[src/rtl/dm_access_unit_if.sv]
// Bundle of all request, response and RAM-side signals of the MEM-stage data-memory access unit.
// Ports: req_* (pipeline request), rsp_* (response back to pipeline), mem_* (1-cycle sync RAM port).
// Modports: slave = the access unit itself, master = the environment (pipeline control plus RAM).
interface dm_access_unit_if #(
   parameter int DATA_W = 32,
   parameter int ADDR_W = 32
);
   localparam int NB    = DATA_W / 8;
   localparam int OFF_W = $clog2(NB);

   logic                    req_valid;
   logic                    req_ready;
   logic                    req_we;
   logic [1:0]              req_size;
   logic                    req_signed;
   logic [ADDR_W-1:0]       req_addr;
   logic [DATA_W-1:0]       req_wdata;

   logic                    rsp_valid;
   logic                    rsp_ready;
   logic [DATA_W-1:0]       rsp_rdata;
   logic                    rsp_err;

   logic                    mem_en;
   logic                    mem_we;
   logic [NB-1:0]           mem_be;
   logic [ADDR_W-OFF_W-1:0] mem_addr;
   logic [DATA_W-1:0]       mem_wdata;
   logic [DATA_W-1:0]       mem_rdata;

   modport slave (
      input  req_valid, req_we, req_size, req_signed, req_addr, req_wdata,
      output req_ready,
      output rsp_valid, rsp_rdata, rsp_err,
      input  rsp_ready,
      output mem_en, mem_we, mem_be, mem_addr, mem_wdata,
      input  mem_rdata
   );

   modport master (
      output req_valid, req_we, req_size, req_signed, req_addr, req_wdata,
      input  req_ready,
      input  rsp_valid, rsp_rdata, rsp_err,
      output rsp_ready,
      input  mem_en, mem_we, mem_be, mem_addr, mem_wdata,
      output mem_rdata
   );
endinterface

[src/rtl/dm_access_unit.sv]
// Data-memory access unit: byte enables, two-beat split of word-crossing accesses, load extension.
// Latency from accept edge: error 1, aligned 3, split 4 cycles to rsp_valid; one access outstanding.
// Backpressure: req_ready only in IDLE; response held stable in RESP until rsp_ready.
// Ports: clk, reset (sync active-low), bus (dm_access_unit_if.slave: req_*, rsp_*, mem_*).
module dm_access_unit #(
   parameter int DATA_W         = 32,
   parameter int ADDR_W         = 32,
   parameter bit ALLOW_MISALIGN = 1'b1
) (
   input logic             clk,
   input logic             reset,
   dm_access_unit_if.slave bus
);
   localparam int NB    = DATA_W / 8;
   localparam int OFF_W = $clog2(NB);
   localparam int WA_W  = ADDR_W - OFF_W;

   typedef enum logic [2:0] {IDLE, BEAT0, BEAT1, CAPT, RESP} state_t;
   state_t state, state_nxt;

   // latched request
   logic              a_we;
   logic              a_signed;
   logic              a_split;
   logic [1:0]        a_size;
   logic [ADDR_W-1:0] a_addr;
   logic [DATA_W-1:0] a_wdata;
   logic [DATA_W-1:0] lo_rdata;

   logic              rsp_valid_q;
   logic              rsp_err_q;
   logic [DATA_W-1:0] rsp_rdata_q;

   logic accept;
   int   in_off, in_nb;
   logic in_split, in_err;

   assign bus.req_ready = (state == IDLE) && reset;
   assign accept        = bus.req_valid && bus.req_ready;

   // Decode of the incoming request; only used on the accept edge.
   always_comb begin
      in_off   = int'(bus.req_addr[OFF_W-1:0]);
      in_nb    = 1 << bus.req_size;
      in_split = (in_off + in_nb) > NB;
      in_err   = ((bus.req_size == 2'd3) && (DATA_W < 64)) ||
                 (((in_off % in_nb) != 0) && !ALLOW_MISALIGN);
   end

   // Datapath from latched request: a 2-word window covers both beats of a split access.
   int                  a_off, a_nb;
   logic [WA_W-1:0]     word_idx;
   logic [2*DATA_W-1:0] wr_win;
   logic [2*DATA_W-1:0] rd_win;
   logic [2*NB-1:0]     be_win;
   logic [DATA_W-1:0]   ld_val, ld_mask, ld_ext;
   logic                sign_bit;

   always_comb begin
      a_off    = int'(a_addr[OFF_W-1:0]);
      a_nb     = 1 << a_size;
      word_idx = a_addr[ADDR_W-1:OFF_W];
      wr_win   = {{DATA_W{1'b0}}, a_wdata} << (8 * a_off);
      be_win   = '0;
      for (int i = 0; i < NB; i++) begin
         if (i < a_nb) be_win[i] = 1'b1;
      end
      be_win = be_win << a_off;

      // In CAPT, mem_rdata holds the last beat; beat0 was parked in lo_rdata for splits.
      rd_win  = a_split ? {bus.mem_rdata, lo_rdata} : {{DATA_W{1'b0}}, bus.mem_rdata};
      rd_win  = rd_win >> (8 * a_off);
      ld_val  = rd_win[DATA_W-1:0];
      ld_mask = '0;
      sign_bit = 1'b0;
      for (int i = 0; i < NB; i++) begin
         if (i < a_nb) ld_mask[8*i +: 8] = 8'hFF;
         if (i == a_nb - 1) sign_bit = a_signed & ld_val[8*i + 7];
      end
      // full-word loads have an all-ones mask, so no extension happens
      ld_ext = (ld_val & ld_mask) | ({DATA_W{sign_bit}} & ~ld_mask);
   end

   // Next state and RAM port drive
   always_comb begin
      state_nxt     = state;
      bus.mem_en    = 1'b0;
      bus.mem_we    = 1'b0;
      bus.mem_be    = '0;
      bus.mem_addr  = '0;
      bus.mem_wdata = '0;
      case (state)
         IDLE: begin
            if (accept) state_nxt = in_err ? RESP : BEAT0;
         end
         BEAT0: begin
            bus.mem_en    = 1'b1;
            bus.mem_we    = a_we;
            bus.mem_be    = be_win[NB-1:0];
            bus.mem_addr  = word_idx;
            bus.mem_wdata = wr_win[DATA_W-1:0];
            state_nxt     = a_split ? BEAT1 : CAPT;
         end
         BEAT1: begin
            bus.mem_en    = 1'b1;
            bus.mem_we    = a_we;
            bus.mem_be    = be_win[2*NB-1:NB];
            bus.mem_addr  = word_idx + WA_W'(1);   // wraps at the top of the word space
            bus.mem_wdata = wr_win[2*DATA_W-1:DATA_W];
            state_nxt     = CAPT;
         end
         CAPT: state_nxt = RESP;
         RESP: begin
            if (bus.rsp_ready) state_nxt = IDLE;
         end
         default: state_nxt = IDLE;
      endcase
   end

   always_ff @(posedge clk) begin
      if (!reset) begin
         state       <= IDLE;
         a_we        <= 1'b0;
         a_signed    <= 1'b0;
         a_split     <= 1'b0;
         a_size      <= 2'd0;
         a_addr      <= '0;
         a_wdata     <= '0;
         lo_rdata    <= '0;
         rsp_valid_q <= 1'b0;
         rsp_err_q   <= 1'b0;
         rsp_rdata_q <= '0;
      end else begin
         state <= state_nxt;
         case (state)
            IDLE: begin
               if (accept) begin
                  a_we     <= bus.req_we;
                  a_signed <= bus.req_signed;
                  a_size   <= bus.req_size;
                  a_addr   <= bus.req_addr;
                  a_wdata  <= bus.req_wdata;
                  a_split  <= in_split && !in_err;
                  if (in_err) begin
                     rsp_valid_q <= 1'b1;
                     rsp_err_q   <= 1'b1;
                     rsp_rdata_q <= '0;
                  end
               end
            end
            BEAT1: lo_rdata <= bus.mem_rdata;
            CAPT: begin
               rsp_valid_q <= 1'b1;
               rsp_err_q   <= 1'b0;
               rsp_rdata_q <= a_we ? '0 : ld_ext;
            end
            RESP: begin
               if (bus.rsp_ready) begin
                  rsp_valid_q <= 1'b0;
                  rsp_err_q   <= 1'b0;
                  rsp_rdata_q <= '0;
               end
            end
            default: ;
         endcase
      end
   end

   assign bus.rsp_valid = rsp_valid_q;
   assign bus.rsp_err   = rsp_err_q;
   assign bus.rsp_rdata = rsp_rdata_q;
endmodule

[src/flat_wrapper.sv]
// flat-port wrapper written by rule: the top's interface ports become plain ports
module dm_access_unit_flat 
#(
   parameter int DATA_W         = 32,
   parameter int ADDR_W         = 32,
   parameter bit ALLOW_MISALIGN = 1'b1
)
  (clk, reset, bus_req_valid, bus_req_we, bus_req_size, bus_req_signed, bus_req_addr, bus_req_wdata, bus_req_ready, bus_rsp_valid, bus_rsp_rdata, bus_rsp_err, bus_rsp_ready, bus_mem_en, bus_mem_we, bus_mem_be, bus_mem_addr, bus_mem_wdata, bus_mem_rdata);
  dm_access_unit_if #(.DATA_W(DATA_W), .ADDR_W(ADDR_W)) bus_i ();
  input logic clk;
  input logic reset;
  input wire logic [$bits(bus_i.req_valid)-1:0] bus_req_valid;
  input wire logic [$bits(bus_i.req_we)-1:0] bus_req_we;
  input wire logic [$bits(bus_i.req_size)-1:0] bus_req_size;
  input wire logic [$bits(bus_i.req_signed)-1:0] bus_req_signed;
  input wire logic [$bits(bus_i.req_addr)-1:0] bus_req_addr;
  input wire logic [$bits(bus_i.req_wdata)-1:0] bus_req_wdata;
  output wire logic [$bits(bus_i.req_ready)-1:0] bus_req_ready;
  output wire logic [$bits(bus_i.rsp_valid)-1:0] bus_rsp_valid;
  output wire logic [$bits(bus_i.rsp_rdata)-1:0] bus_rsp_rdata;
  output wire logic [$bits(bus_i.rsp_err)-1:0] bus_rsp_err;
  input wire logic [$bits(bus_i.rsp_ready)-1:0] bus_rsp_ready;
  output wire logic [$bits(bus_i.mem_en)-1:0] bus_mem_en;
  output wire logic [$bits(bus_i.mem_we)-1:0] bus_mem_we;
  output wire logic [$bits(bus_i.mem_be)-1:0] bus_mem_be;
  output wire logic [$bits(bus_i.mem_addr)-1:0] bus_mem_addr;
  output wire logic [$bits(bus_i.mem_wdata)-1:0] bus_mem_wdata;
  input wire logic [$bits(bus_i.mem_rdata)-1:0] bus_mem_rdata;
  assign bus_i.req_valid = bus_req_valid;
  assign bus_i.req_we = bus_req_we;
  assign bus_i.req_size = bus_req_size;
  assign bus_i.req_signed = bus_req_signed;
  assign bus_i.req_addr = bus_req_addr;
  assign bus_i.req_wdata = bus_req_wdata;
  assign bus_req_ready = bus_i.req_ready;
  assign bus_rsp_valid = bus_i.rsp_valid;
  assign bus_rsp_rdata = bus_i.rsp_rdata;
  assign bus_rsp_err = bus_i.rsp_err;
  assign bus_i.rsp_ready = bus_rsp_ready;
  assign bus_mem_en = bus_i.mem_en;
  assign bus_mem_we = bus_i.mem_we;
  assign bus_mem_be = bus_i.mem_be;
  assign bus_mem_addr = bus_i.mem_addr;
  assign bus_mem_wdata = bus_i.mem_wdata;
  assign bus_i.mem_rdata = bus_mem_rdata;
  dm_access_unit #(.DATA_W(DATA_W), .ADDR_W(ADDR_W), .ALLOW_MISALIGN(ALLOW_MISALIGN)) u_core (.clk(clk), .reset(reset), .bus(bus_i));
endmodule
[config.mk]
export PLATFORM = ihp-sg13g2
export DESIGN_NAME = dm_access_unit_flat
export DESIGN_NICKNAME = d
export VERILOG_FILES = /design/src/rtl/dm_access_unit_if.sv /design/src/rtl/dm_access_unit.sv /design/src/flat_wrapper.sv
export SDC_FILE = /design/constraint.sdc
export NUM_CORES = 1
export LEC_CHECK = 0
export ABC_AREA = 1
export BUFFER_PORTS_ARGS = -buffer_cell sg13g2_buf_2
export CAP_MARGIN = 10
export CORE_MARGIN = 35
export CORE_UTILIZATION = 60
export CTS_BUF_LIST = sg13g2_buf_8
export DETAILED_ROUTE_END_ITERATION = 10
export PLACE_DENSITY_LB_ADDON = 0.3
export SLEW_MARGIN = 25
export SYNTH_ARGS = -nofsm -noshare
export SYNTH_HDL_FRONTEND = slang
export SYNTH_SLANG_ARGS = --single-unit
[constraint.sdc]
create_clock -name clk -period 4.28 [get_ports clk]
set_input_delay 0.214 -clock clk [delete_from_list [all_inputs] [get_ports clk]]
set_output_delay 0.214 -clock clk [all_outputs]
set_load 0.005 [all_outputs]
==> results of run 1 <==
## cell families after synthesis
family,share of synthesized area (%)
compound gates,26.9
simple gates,20.5
buf+inv,9.38
flops,43.1
mux,0.116
other cells,0.0463
## state kept, by name, summed over array words and instances (netlist names)
register / count
u_core.a_addr: 32
u_core.a_we: 1
u_core.a_signed: 1
u_core.a_size: 2
u_core.bus.rsp_valid: 1
u_core.a_split: 1
u_core.lo_rdata: 32
u_core.a_wdata: 32
u_core.bus.rsp_rdata: 32
u_core.bus.rsp_err: 1
u_core.state: 3
## worst max-delay path: stages (launching register included)
cell and delay, ns:
dfrbpq_1 0.22, nand2_2 0.10, nor3_2 0.10, nand4_1 0.23
nor3_2 0.13, nand4_1 0.25, nor3_2 0.16, nand4_1 0.24
nor3_2 0.18, nand4_1 0.32, nor3_2 0.14, nand4_1 0.19
nor2_1 0.09, nor2_1 0.04, nor2_1 0.10, buf_2 0.11
## layer usage
| metal | vias to the layer above | track usage, % |
|---|---|---|
| Metal1 | 4930 | - |
| Metal2 | 4362 | 26.6 |
| Metal3 | 451 | 15.5 |
| Metal4 | 4 | 0.332 |
| Metal5 | - | 0 |
## Yosys cell counts (all sizes together)
master  number
mux2         1
a21oi      160
buf         93
dfrbpq     138
nand4        5
nand2b      21
nand2      214
nor2        41
inv        143
a22oi       11
o21ai      248
tiehi        1
nor2b        3
a21o        29
nor3        10
nand3      103
a221oi       2
## final timing paths
check / start / depth (start not counted) / slack [ns] / endpoint
setup / recovery: u_core.a_addr[2]$_SDFFE_PN0P_ / 15 / 1.16 / bus_mem_addr[29]
hold / removal: bus_req_wdata[24] / 3 / 0.09 / u_core.a_wdata[24]$_SDFFE_PN0P_
setup reg to reg: u_core.state[0]$_SDFFE_PN0P_ / 13 / 2.22 / u_core.a_addr[14]$_SDFFE_PN0P_
hold reg to reg: u_core.lo_rdata[24]$_SDFFE_PN0P_ / 2 / 0.29 / u_core.lo_rdata[24]$_SDFFE_PN0P_
## power breakdown
group / internal [uW] / switching, uW / total, uW
logic: 415 / 875 / 1290
clock network: 844 / 450 / 1290
registers: 2110 / 91.3 / 2200
## through the flow
| stage | instances | setup WS, ns |
|---|---|---|
| floorplan | 1360 | 2.05 |
| global placement | 1606 | 1.64 |
| detailed placement | 1606 | 1.53 |
| CTS | 1665 | 1.17 |
| global route | 1665 | 0.929 |
| finish | 1665 | 1.16 |
## cell usage in the layout, fill, tap and decap left out
cell	n
a21o_1	29
a21oi_1	160
a221oi_1	2
a22oi_1	11
buf_1	133
buf_2	206
buf_8	49
dfrbpq_1	138
inv_1	148
inv_2	5
mux2_1	1
nand2_1	210
nand2_2	4
nand2b_1	21
nand3_1	103
nand4_1	5
nor2_1	39
nor2_2	2
nor2b_1	3
nor3_1	4
nor3_2	6
o21ai_1	248
tiehi	138
## area by class of cell
cell class,instances,area [sq um],share of cell area [%]
clock inverters,10,54.4,0.272
tie cells,138,1000,5.00
repair buffers,339,2830,14.1
clock buffers,49,1160,5.77
inverters,143,787,3.93
multi-input cells,848,7450,37.2
flip-flops and latches,138,6760,33.7
==> summary.md, run 1 <==
| Metric | Value |
|---|---|
| Final hold slack | roughly 0.085 ns |
| Fin. max-slew vios | 0 |
| Area share of the largest cell type after synthesis | between 40% and 50% |
| Fin Clk Skew | about 0.0096 ns |
| Full die area | approximately 0.054 sq mm |
| Drt total wl | roughly 44000 um |
| Clock Sinks | between 100 and 150 |
| Final min period | approximately 3.1 ns |
| Violated checks | max-fanout violations |
| DR iter-0 viols | between 600 and 700 |
| Htree depth | 5 |
| Buffers on Ports | just over 200 |
| Setup crit start kind | flip-flop |
| Post-route setup TNS | 0 ns |
| Core ar. | approximately 0.026 sq mm |
| Area grow syn2layout | 27.8% |
| Final hold vios | 0 |
| Max clock buf depth | 3 |
| Leak pwr | about 0.46 uW |
| Metal4 wire len | 2910 um |
| Power Density | 239 mW/mm^2 |
| Worst Hold Class | in -> reg |
| Die width | ~230 um |
| Initial Util | 61.3% |
| DIE HEIGHT | ~230 um |
| Layout Utilization | 78.3% |
| Power Total | between 4000 and 5000 uW |
| CP Max Fanout | 5 |
| Slew margin rel. | a little over four fifths |
| Drt pass-1 iters | 5 |
| WP data required | 4.07 ns |
| Core Rows | 42 |
| Total grt overflow | 0 |
| Maxcap violations | 0 |
| Top post-synthesis cells by area | dfrbpq_1 (43%), o21ai_1 (14%), nand2_1 (9.7%), a21oi_1 (9.3%), nand3_1 (6.0%) |
| RePlAce Congestion | slightly below 0.6 |
| I/O pin count | between 200 and 250 |
| Max-fanout violation count | 1 |
| Setup repair after global routing missed its margin | no |
| TritonCTS clock tree | done |
| Post-CTS Setup Bufs | 0 |
| Routed wl Metal3 | ~18000 um |
| Fillers | 1207 |
| First-pass GRT wire length | roughly 65000 um |
| Synthesized area per cell | 12.8 sq um |
| Post-cts hold buffer count | 0 |
| Clock Latency Late Sink | 0.30 ns |
| Register bit total from synthesis | 138 |
| Ant. Diodes | 0 |
| Yosys cell types | 23 |
| CP arrival | slightly below 3 ns |
| Vias in the first global route | 9180 |
| DP HPWL | roughly 35000 um |
| Total global-route track usage | between 10% and 20% |
| Final setup violation count | 0 |
| Top Metal Used | Metal5 |
| Layout cell share with drive strength beyond 1 | ~16% |
| Tapcells | 0 |
| Critical path type | reg -> out |
| F_max | approximately 320 MHz |
| Period utilization | between 70% and 80% |
| Routed Antenna Nets | 0 |
| Clock transition at path regs | around 0.030 ns |
| Post_cts resized | 0 |
| DP Area | 0.0188 sq mm |
| DR vias | just under 10000 |
| CTS Buf Count | 49 |
| Finished Cell Area | between 0.02 and 0.025 sq mm |
| Seq/Total Area, Yosys | 43.1% |
| Residual DRC | 0 |
| Least-Margin Pin Slew | just under 0.4 ns |
| Via/cell ratio | approximately 5.9 |
| Post-synthesis cell count | roughly 1200 |
| Initial antenna violation count | 0 |
| Synthesized cell area | 0.0157 sq mm |
| Worst Setup End Kind | output pin |
| Largest net degree at the start of global routing | 17 |
| Syn. warnings | 1 |
| Synth area leader | dfrbpq_1 |
| Wire per inst | around 26 um |
| Metal2 Wirelength | about 22000 um |
| Root Driver | buf_8 |
| Status | complete, but fails checks |
| Final layout net count | approximately 1800 |
| Worst vdd ir | roughly 9000 uV |
(Power assumes the default switching activity.)
==> inputs of run 2 (changes only) <==
- CORE_UTILIZATION: 60 -> 57
- clock period: 4.28 -> 3.1 ns (I/O delays scaled with it)
==> summary.md, run 2 (synthesis results as in run 1) <==
| Metric | Value |
|---|---|
| Register Area | 0.00676 sq mm (unchanged) |
| Buffers on Ports | 206 (unchanged) |
| Drt total wl | 43400 um (-0.36%) |
| Crit-path cells | nand2_2, nor3_2, nand4_1, buf_4, nor3_2, nand4_1, buf_2, nor3_2, nand4_1, nor3_2, nand4_1, buf_4, nor3_2, nand4_1, nor2_1, nor2_1, nor2_1, buf_2 |
| Total grt overflow | 0 (unchanged) |
| Post-route setup TNS | 0 ns (unchanged) |
| Finished Cell Area | 0.0201 sq mm (+0.12%) |
| Vias in the first global route | 9245 (+0.71%) |
| Wire per inst | 26.0 um (-0.42%) |
| Maxcap violations | 0 (unchanged) |
| Metal2 Wirelength | 21900 um (-2.4%) |
| Least-Margin Pin Slew | 0.375 ns (-0.0226 ns) |
| Full die area | 0.0557 sq mm (+3.7%) |
| Die width | 236 um (+1.8%) |
| Top Metal Used | Metal4 |
| Slew margin rel. | 85.0% (+0.90 points) |
| Fin worst setup slack | 0.247 ns (-0.912 ns) |
| Fin Clk Skew | 0.00891 ns (-0.000654 ns) |
| Clock Sinks | 138 (unchanged) |
| Final hold vios | 0 (unchanged) |
| DP Area | 0.0188 sq mm (-0.23%) |
| Tapcells | 0 (unchanged) |
| Core Rows | 43 (+2.4%) |
| DR vias | 9821 (+0.76%) |
| Post_cts resized | 0 (unchanged) |
| CTS Buf Count | 49 (unchanged) |
| Residual DRC | 0 (unchanged) |
| Fillers | 1328 (+10%) |
| F_max | between 300 and 400 MHz |
| Commonest non-fill, non-tap cell in the layout | o21ai_1 |
| Pre-CTS setup slack | 0.379 ns (-1.15 ns) |
| Worst Hold Class | in -> reg |
| Delay-heaviest family, CP | simple AND/OR/NAND/NOR gates |
| Period utilization | between 90 and 100% |
| Area grow syn2layout | 27.9% |
| Initial Util | 58.3% (-3.0 points) |
| Via/cell ratio | 5.89 (+0.70%) |
| WP data required | 2.94 ns (-1.13 ns) |
| DP HPWL | 35200 um (-0.62%) |
| Total global-route track usage | 10.1% (-0.19 points) |
| Crit path depth | 18 (+3) |
| Reg-to-reg setup timing slack | 1.23 ns (-0.99 ns) |
| Clock Latency Late Sink | 0.31 ns (about the same) |
| Buf/Inv on CP | 4 (+3) |
| Violated checks | max-fanout violations |
| DIE HEIGHT | 236 um (+1.8%) |
| Critical R2R Launch | u_core.state[0]$_SDFFE_PN0P_ |
| Drt pass-1 iters | 4 (-1) |
| Area occupied by multi-input gates | 0.00745 sq mm (unchanged) |
| Status | complete, but fails checks |
| Final layout net count | 1762 (+0.057%) |
| Slowest stage cell, crit path | nand4_1 |
| Max-fanout violation count | 1 (unchanged) |
| Initial antenna violation count | 0 (unchanged) |
| Routed Antenna Nets | 0 (unchanged) |
| Final hold slack | 0.0270 ns (-0.0583 ns) |
| CP arrival | 2.70 ns (-0.21 ns) |
| Root Driver | buf_8 |
| Worst vdd ir | 8730 uV (-2.6%) |
| Worst Setup End Kind | output pin |
| CP endpoint | bus_mem_addr[29] |
| Layout cell share with drive strength beyond 1 | 16.5% (+0.17 points) |
| Core ar. | 0.0269 sq mm (+5.1%) |
| Worst R2R End | u_core.a_addr[17]$_SDFFE_PN0P_ |
| Commonest cells after routing, fill and taps aside | o21ai_1 (248), nand2_1 (210), buf_2 (207), a21oi_1 (160), inv_1 (148) |
| Setup crit start kind | flip-flop |
| Crit path launch | u_core.a_addr[2]$_SDFFE_PN0P_ |
| I/O pin count | 207 (unchanged) |
| Critical path type | reg -> out |
| Metal4 wire len | 2780 um (-4.6%) |
| CP Max Fanout | 5 (unchanged) |
| Final setup violation count | 0 (unchanged) |
| Clock transition at path regs | 0.03 ns (about the same) |
| Fin. max-slew vios | 0 (unchanged) |
| Cells on worst reg2reg path | 13 (unchanged) |
| Largest net degree at the start of global routing | 17 (unchanged) |
| Max clock buf depth | 3 (unchanged) |
| DR iter-0 viols | 695 (+0.58%) |
| Power Density | 328 mW/mm^2 (+37%) |
| TritonCTS clock tree | done |
| Routed wl Metal3 | 18700 um (+2.9%) |
| Ant. Diodes | 0 (unchanged) |
| Final min period | 2.85 ns |
| Htree depth | 5 (unchanged) |
| First-pass GRT wire length | 64400 um (-0.19%) |
| Slowest Stage Delay on Critical Path | 0.23 ns (-0.09 ns) |
| Leak pwr | 0.534 uW (+17%) |
| RePlAce Congestion | 0.571 (-3.3%) |
run 2: timing repair:
item,in CTS,in global routing
setup buffers,0,7
hold buffers,0,0
endpoints found under the setup margin,0,7
run 2: area by class of cell:
| class | count | area share, % |
|---|---|---|
| repair buffers | 340 | 14.2 |
| inverters | 143 | 3.92 |
| clock buffers | 49 | 5.76 |
| multi-input cells | 848 | 37.1 |
| clock inverters | 10 | 0.271 |
| tie cells | 138 | 4.99 |
| flip-flops and latches | 138 | 33.7 |
run 2: report_power, final:
| part | internal [uW] | switching [uW] | total [uW] |
|---|---|---|---|
| logic | 568 | 1200 | 1770 |
| clock network | 1160 | 604 | 1770 |
| registers | 2910 | 130 | 3040 |
| total | 4640 | 1930 | 6580 |
run 2: per-layer routing:
metal,vias to the layer above,GRT usage [%]
Metal3,449,15.3
Metal4,0,0.485
Metal2,4429,25.9
Metal1,4943,-
Metal5,-,0
run 2: tightest hold or removal path, cell delays in order:
cell and delay, ns:
buf_2 0.06, inv_1 0.03, o21ai_1 0.05
run 2: how the worst min path moves through the flow:
| stage | endpoint | cells past startpoint | from | slack, ns |
|---|---|---|---|---|
| 2_1_floorplan | u_core.a_wdata[23]$_SDFFE_PN0P_ | 2 | bus_req_wdata[23] | 0.27 |
| 3_3_place_gp | u_core.lo_rdata[19]$_SDFFE_PN0P_ | 2 | u_core.lo_rdata[19]$_SDFFE_PN0P_ | 0.28 |
| 3_5_place_dp | u_core.lo_rdata[19]$_SDFFE_PN0P_ | 2 | u_core.lo_rdata[19]$_SDFFE_PN0P_ | 0.28 |
| 4_1_cts | u_core.a_wdata[11]$_SDFFE_PN0P_ | 3 | bus_req_wdata[11] | 0.009 |
| 5_1_grt | u_core.a_wdata[11]$_SDFFE_PN0P_ | 3 | bus_req_wdata[11] | 0.001 |
| 6_report | u_core.a_wdata[24]$_SDFFE_PN0P_ | 3 | bus_req_wdata[24] | 0.03 |
run 2: metrics by stage:
stage,utilization (%),cells,total power (uW)
2_1_floorplan,-,1360,4150
3_3_place_gp,69.8,1600,4740
3_5_place_dp,69.8,1600,4790
4_1_cts,74.3,1659,6570
5_1_grt,74.6,1666,6910
6_report,74.6,1666,6580
==> inputs of run 3 (changes only) <==
- PLACE_DENSITY: not set -> 0.84
- PLACE_DENSITY_LB_ADDON: 0.3 -> not set
==> summary.md, run 3 (synthesis results as in run 1) <==
| Metric | Value |
|---|---|
| Cells on worst reg2reg path | 14 (+1) |
| Area grow syn2layout | 27.9% (unchanged) |
| Final hold vios | 0 (unchanged) |
| DR iter-0 viols | 773 (+11%) |
| Vias in the first global route | 9259 (+0.15%) |
| Setup crit start kind | flip-flop |
| TritonCTS clock tree | done |
| Fin. max-slew vios | 0 (unchanged) |
| Crit path launch | u_core.a_addr[2]$_SDFFE_PN0P_ |
| Violated checks | max-fanout violations |
| Fin Clk Skew | 0.00582 ns (-0.00309 ns) |
| Leak pwr | 0.538 uW (+0.83%) |
| Full die area | 0.0557 sq mm (unchanged) |
| Max-fanout violation count | 1 (unchanged) |
| Total grt overflow | 0 (unchanged) |
| DR vias | 9857 (+0.37%) |
| Fillers | 1302 (-2.0%) |
| CTS Buf Count | 49 (unchanged) |
| DP Area | 0.0188 sq mm (+0.23%) |
| Post-cts hold buffer count | 0 (unchanged) |
| Residual DRC | 0 (unchanged) |
| Initial Util | 58.3% (unchanged) |
| Drt pass-1 iters | 5 (+1) |
| Tapcells | 0 (unchanged) |
| Clock transition at path regs | 0.03 ns (about the same) |
| Total global-route track usage | 10.1% (-0.047 points) |
| Slew margin rel. | 86.0% (+0.97 points) |
| Core Rows | 43 (unchanged) |
| Crit path depth | 19 (+1) |
| Drt total wl | 43200 um (-0.33%) |
| Finished Cell Area | 0.0201 sq mm (unchanged) |
| Max clock buf depth | 3 (unchanged) |
| Commonest cells after routing, fill and taps aside | o21ai_1 (248), nand2_1 (210), buf_2 (207), a21oi_1 (160), inv_1 (148) |
| Pre-CTS setup slack | 0.499 ns (+0.120 ns) |
| Clock Latency Late Sink | 0.30 ns (about the same) |
| I/O pin count | 207 (unchanged) |
| Final setup violation count | 0 (unchanged) |
| CP Max Fanout | 5 (unchanged) |
| Worst vdd ir | 5600 uV (-36%) |
| Worst Hold Class | in -> reg |
| Post_cts resized | 0 (unchanged) |
| Layout cell share with drive strength beyond 1 | 16.5% (unchanged) |
| Least-Margin Pin Slew | 0.351 ns (-0.0243 ns) |
| Root Driver | buf_8 |
| Critical path type | reg -> out |
| Commonest non-fill, non-tap cell in the layout | o21ai_1 |
| Power Total | 6580 uW (about the same) |
| Slowest stage cell, crit path | nand4_1 |
| First-pass GRT wire length | 64300 um (-0.17%) |
| Clock Sinks | 138 (unchanged) |
| CP arrival | 2.72 ns (+0.02 ns) |
| Via/cell ratio | 5.92 (+0.37%) |
| Buffers on Ports | 206 (unchanged) |
| Maxcap violations | 0 (unchanged) |
| Routed Antenna Nets | 0 (unchanged) |
| Die width | 236 um (unchanged) |
| DP HPWL | 35600 um (+1.1%) |
| Fin worst setup slack | 0.226 ns (-0.0218 ns) |
| Slowest Stage Delay on Critical Path | 0.25 ns (+0.02 ns) |
| Critical R2R Launch | u_core.a_split$_SDFFE_PN0P_ |
| Final layout net count | 1762 (unchanged) |
| Wire per inst | 26.0 um (-0.33%) |
| Core ar. | 0.0269 sq mm (unchanged) |
| Initial antenna violation count | 0 (unchanged) |
| Ant. Diodes | 0 (unchanged) |
| Worst Setup End Kind | output pin |
| Largest net degree at the start of global routing | 17 (unchanged) |
| RePlAce Congestion | 0.572 (+0.23%) |
| F_max | 348 MHz (-0.76%) |
| WP data required | 2.94 ns (about the same) |
| Buf/Inv on CP | 3 (-1) |
| Crit-path cells | nand2_2, nor3_2, nand4_1, nor3_2, nand4_1, buf_2, nor3_2, nand4_1, nor3_2, nand4_1, buf_4, nor2_2, nand2_2, nor2_2, nand2_1, nand2_1, nand3_1, nand2_1, buf_2 |
| Delay-heaviest family, CP | simple AND/OR/NAND/NOR gates |
| Power Density | 328 mW/mm^2 (about the same) |
| Htree depth | 5 (unchanged) |
| Period utilization | 92.7% (+0.70 points) |
| Final min period | 2.87 ns (+0.0218 ns) |
| Final hold slack | 0.0283 ns (+0.00125 ns) |
| Worst R2R End | u_core.bus.rsp_rdata[30]$_SDFFE_PN0P_ |
| Reg-to-reg setup timing slack | 1.11 ns (-0.12 ns) |
| CP endpoint | bus_mem_addr[26] |
| Post-CTS Setup Bufs | 0 (unchanged) |
| Status | complete, but fails checks |
| DIE HEIGHT | 236 um (unchanged) |
-- run 3: cell counts in the layout (fill, tap and decap cells not counted) --
No cell type changed its count.
-- run 3: worst min path at each step --
stage / start / end / slack, ns / depth (start not counted)
after floorplan: bus_req_wdata[23] / u_core.a_wdata[23]$_SDFFE_PN0P_ / 0.27 / 2
after global placement: u_core.lo_rdata[24]$_SDFFE_PN0P_ / u_core.lo_rdata[24]$_SDFFE_PN0P_ / 0.28 / 2
after detailed placement: u_core.lo_rdata[19]$_SDFFE_PN0P_ / u_core.lo_rdata[19]$_SDFFE_PN0P_ / 0.28 / 2
after CTS: bus_req_addr[31] / u_core.a_addr[31]$_SDFFE_PN0P_ / 0.004 / 3
after global routing: bus_req_wdata[15] / u_core.a_wdata[15]$_SDFFE_PN0P_ / 0.008 / 3
final: bus_req_wdata[11] / u_core.a_wdata[11]$_SDFFE_PN0P_ / 0.03 / 3
-- run 3: routing by layer --
metal   track usage (%)  vias to the layer above  wire length (um)
Metal1                -                     4954                 -
Metal2             25.8                     4414             21900
Metal3             15.5                      481             18300
Metal4            0.164                        8              2960
Metal5                0                        -                64
-- run 3: stage by stage --
step	setup TNS [ns]	util, %	instances
after floorplan	0	-	1360
after global placement	0	70.0	1605
after detailed placement	0	70.0	1605
after CTS	0	74.5	1664
after global routing	-0.0244	74.6	1666
final	0	74.6	1666
-- run 3: report_power, final --
group / switching, uW / internal [uW] / total [uW]
Combinational: 1210 / 576 / 1790
Clock: 590 / 1160 / 1750
Sequential: 128 / 2910 / 3040
-- run 3: layout make-up --
cell class                 count  area [sq um]  area share [%]
clock buffer                  49          1160            5.76
multi-input combinational    848          7450            37.1
clock inverter                10          54.4           0.271
timing repair buffer         340          2860            14.2
tie                          138          1000            4.99
sequential                   138          6760            33.7
inverter                     143           787            3.92
-- run 3: worst min-delay path, delay by kind of cell --
family / cells / cell delay [ns]
AO/OA/AOI/OAI: 1 / 0.05
buffers and inverters: 2 / 0.09
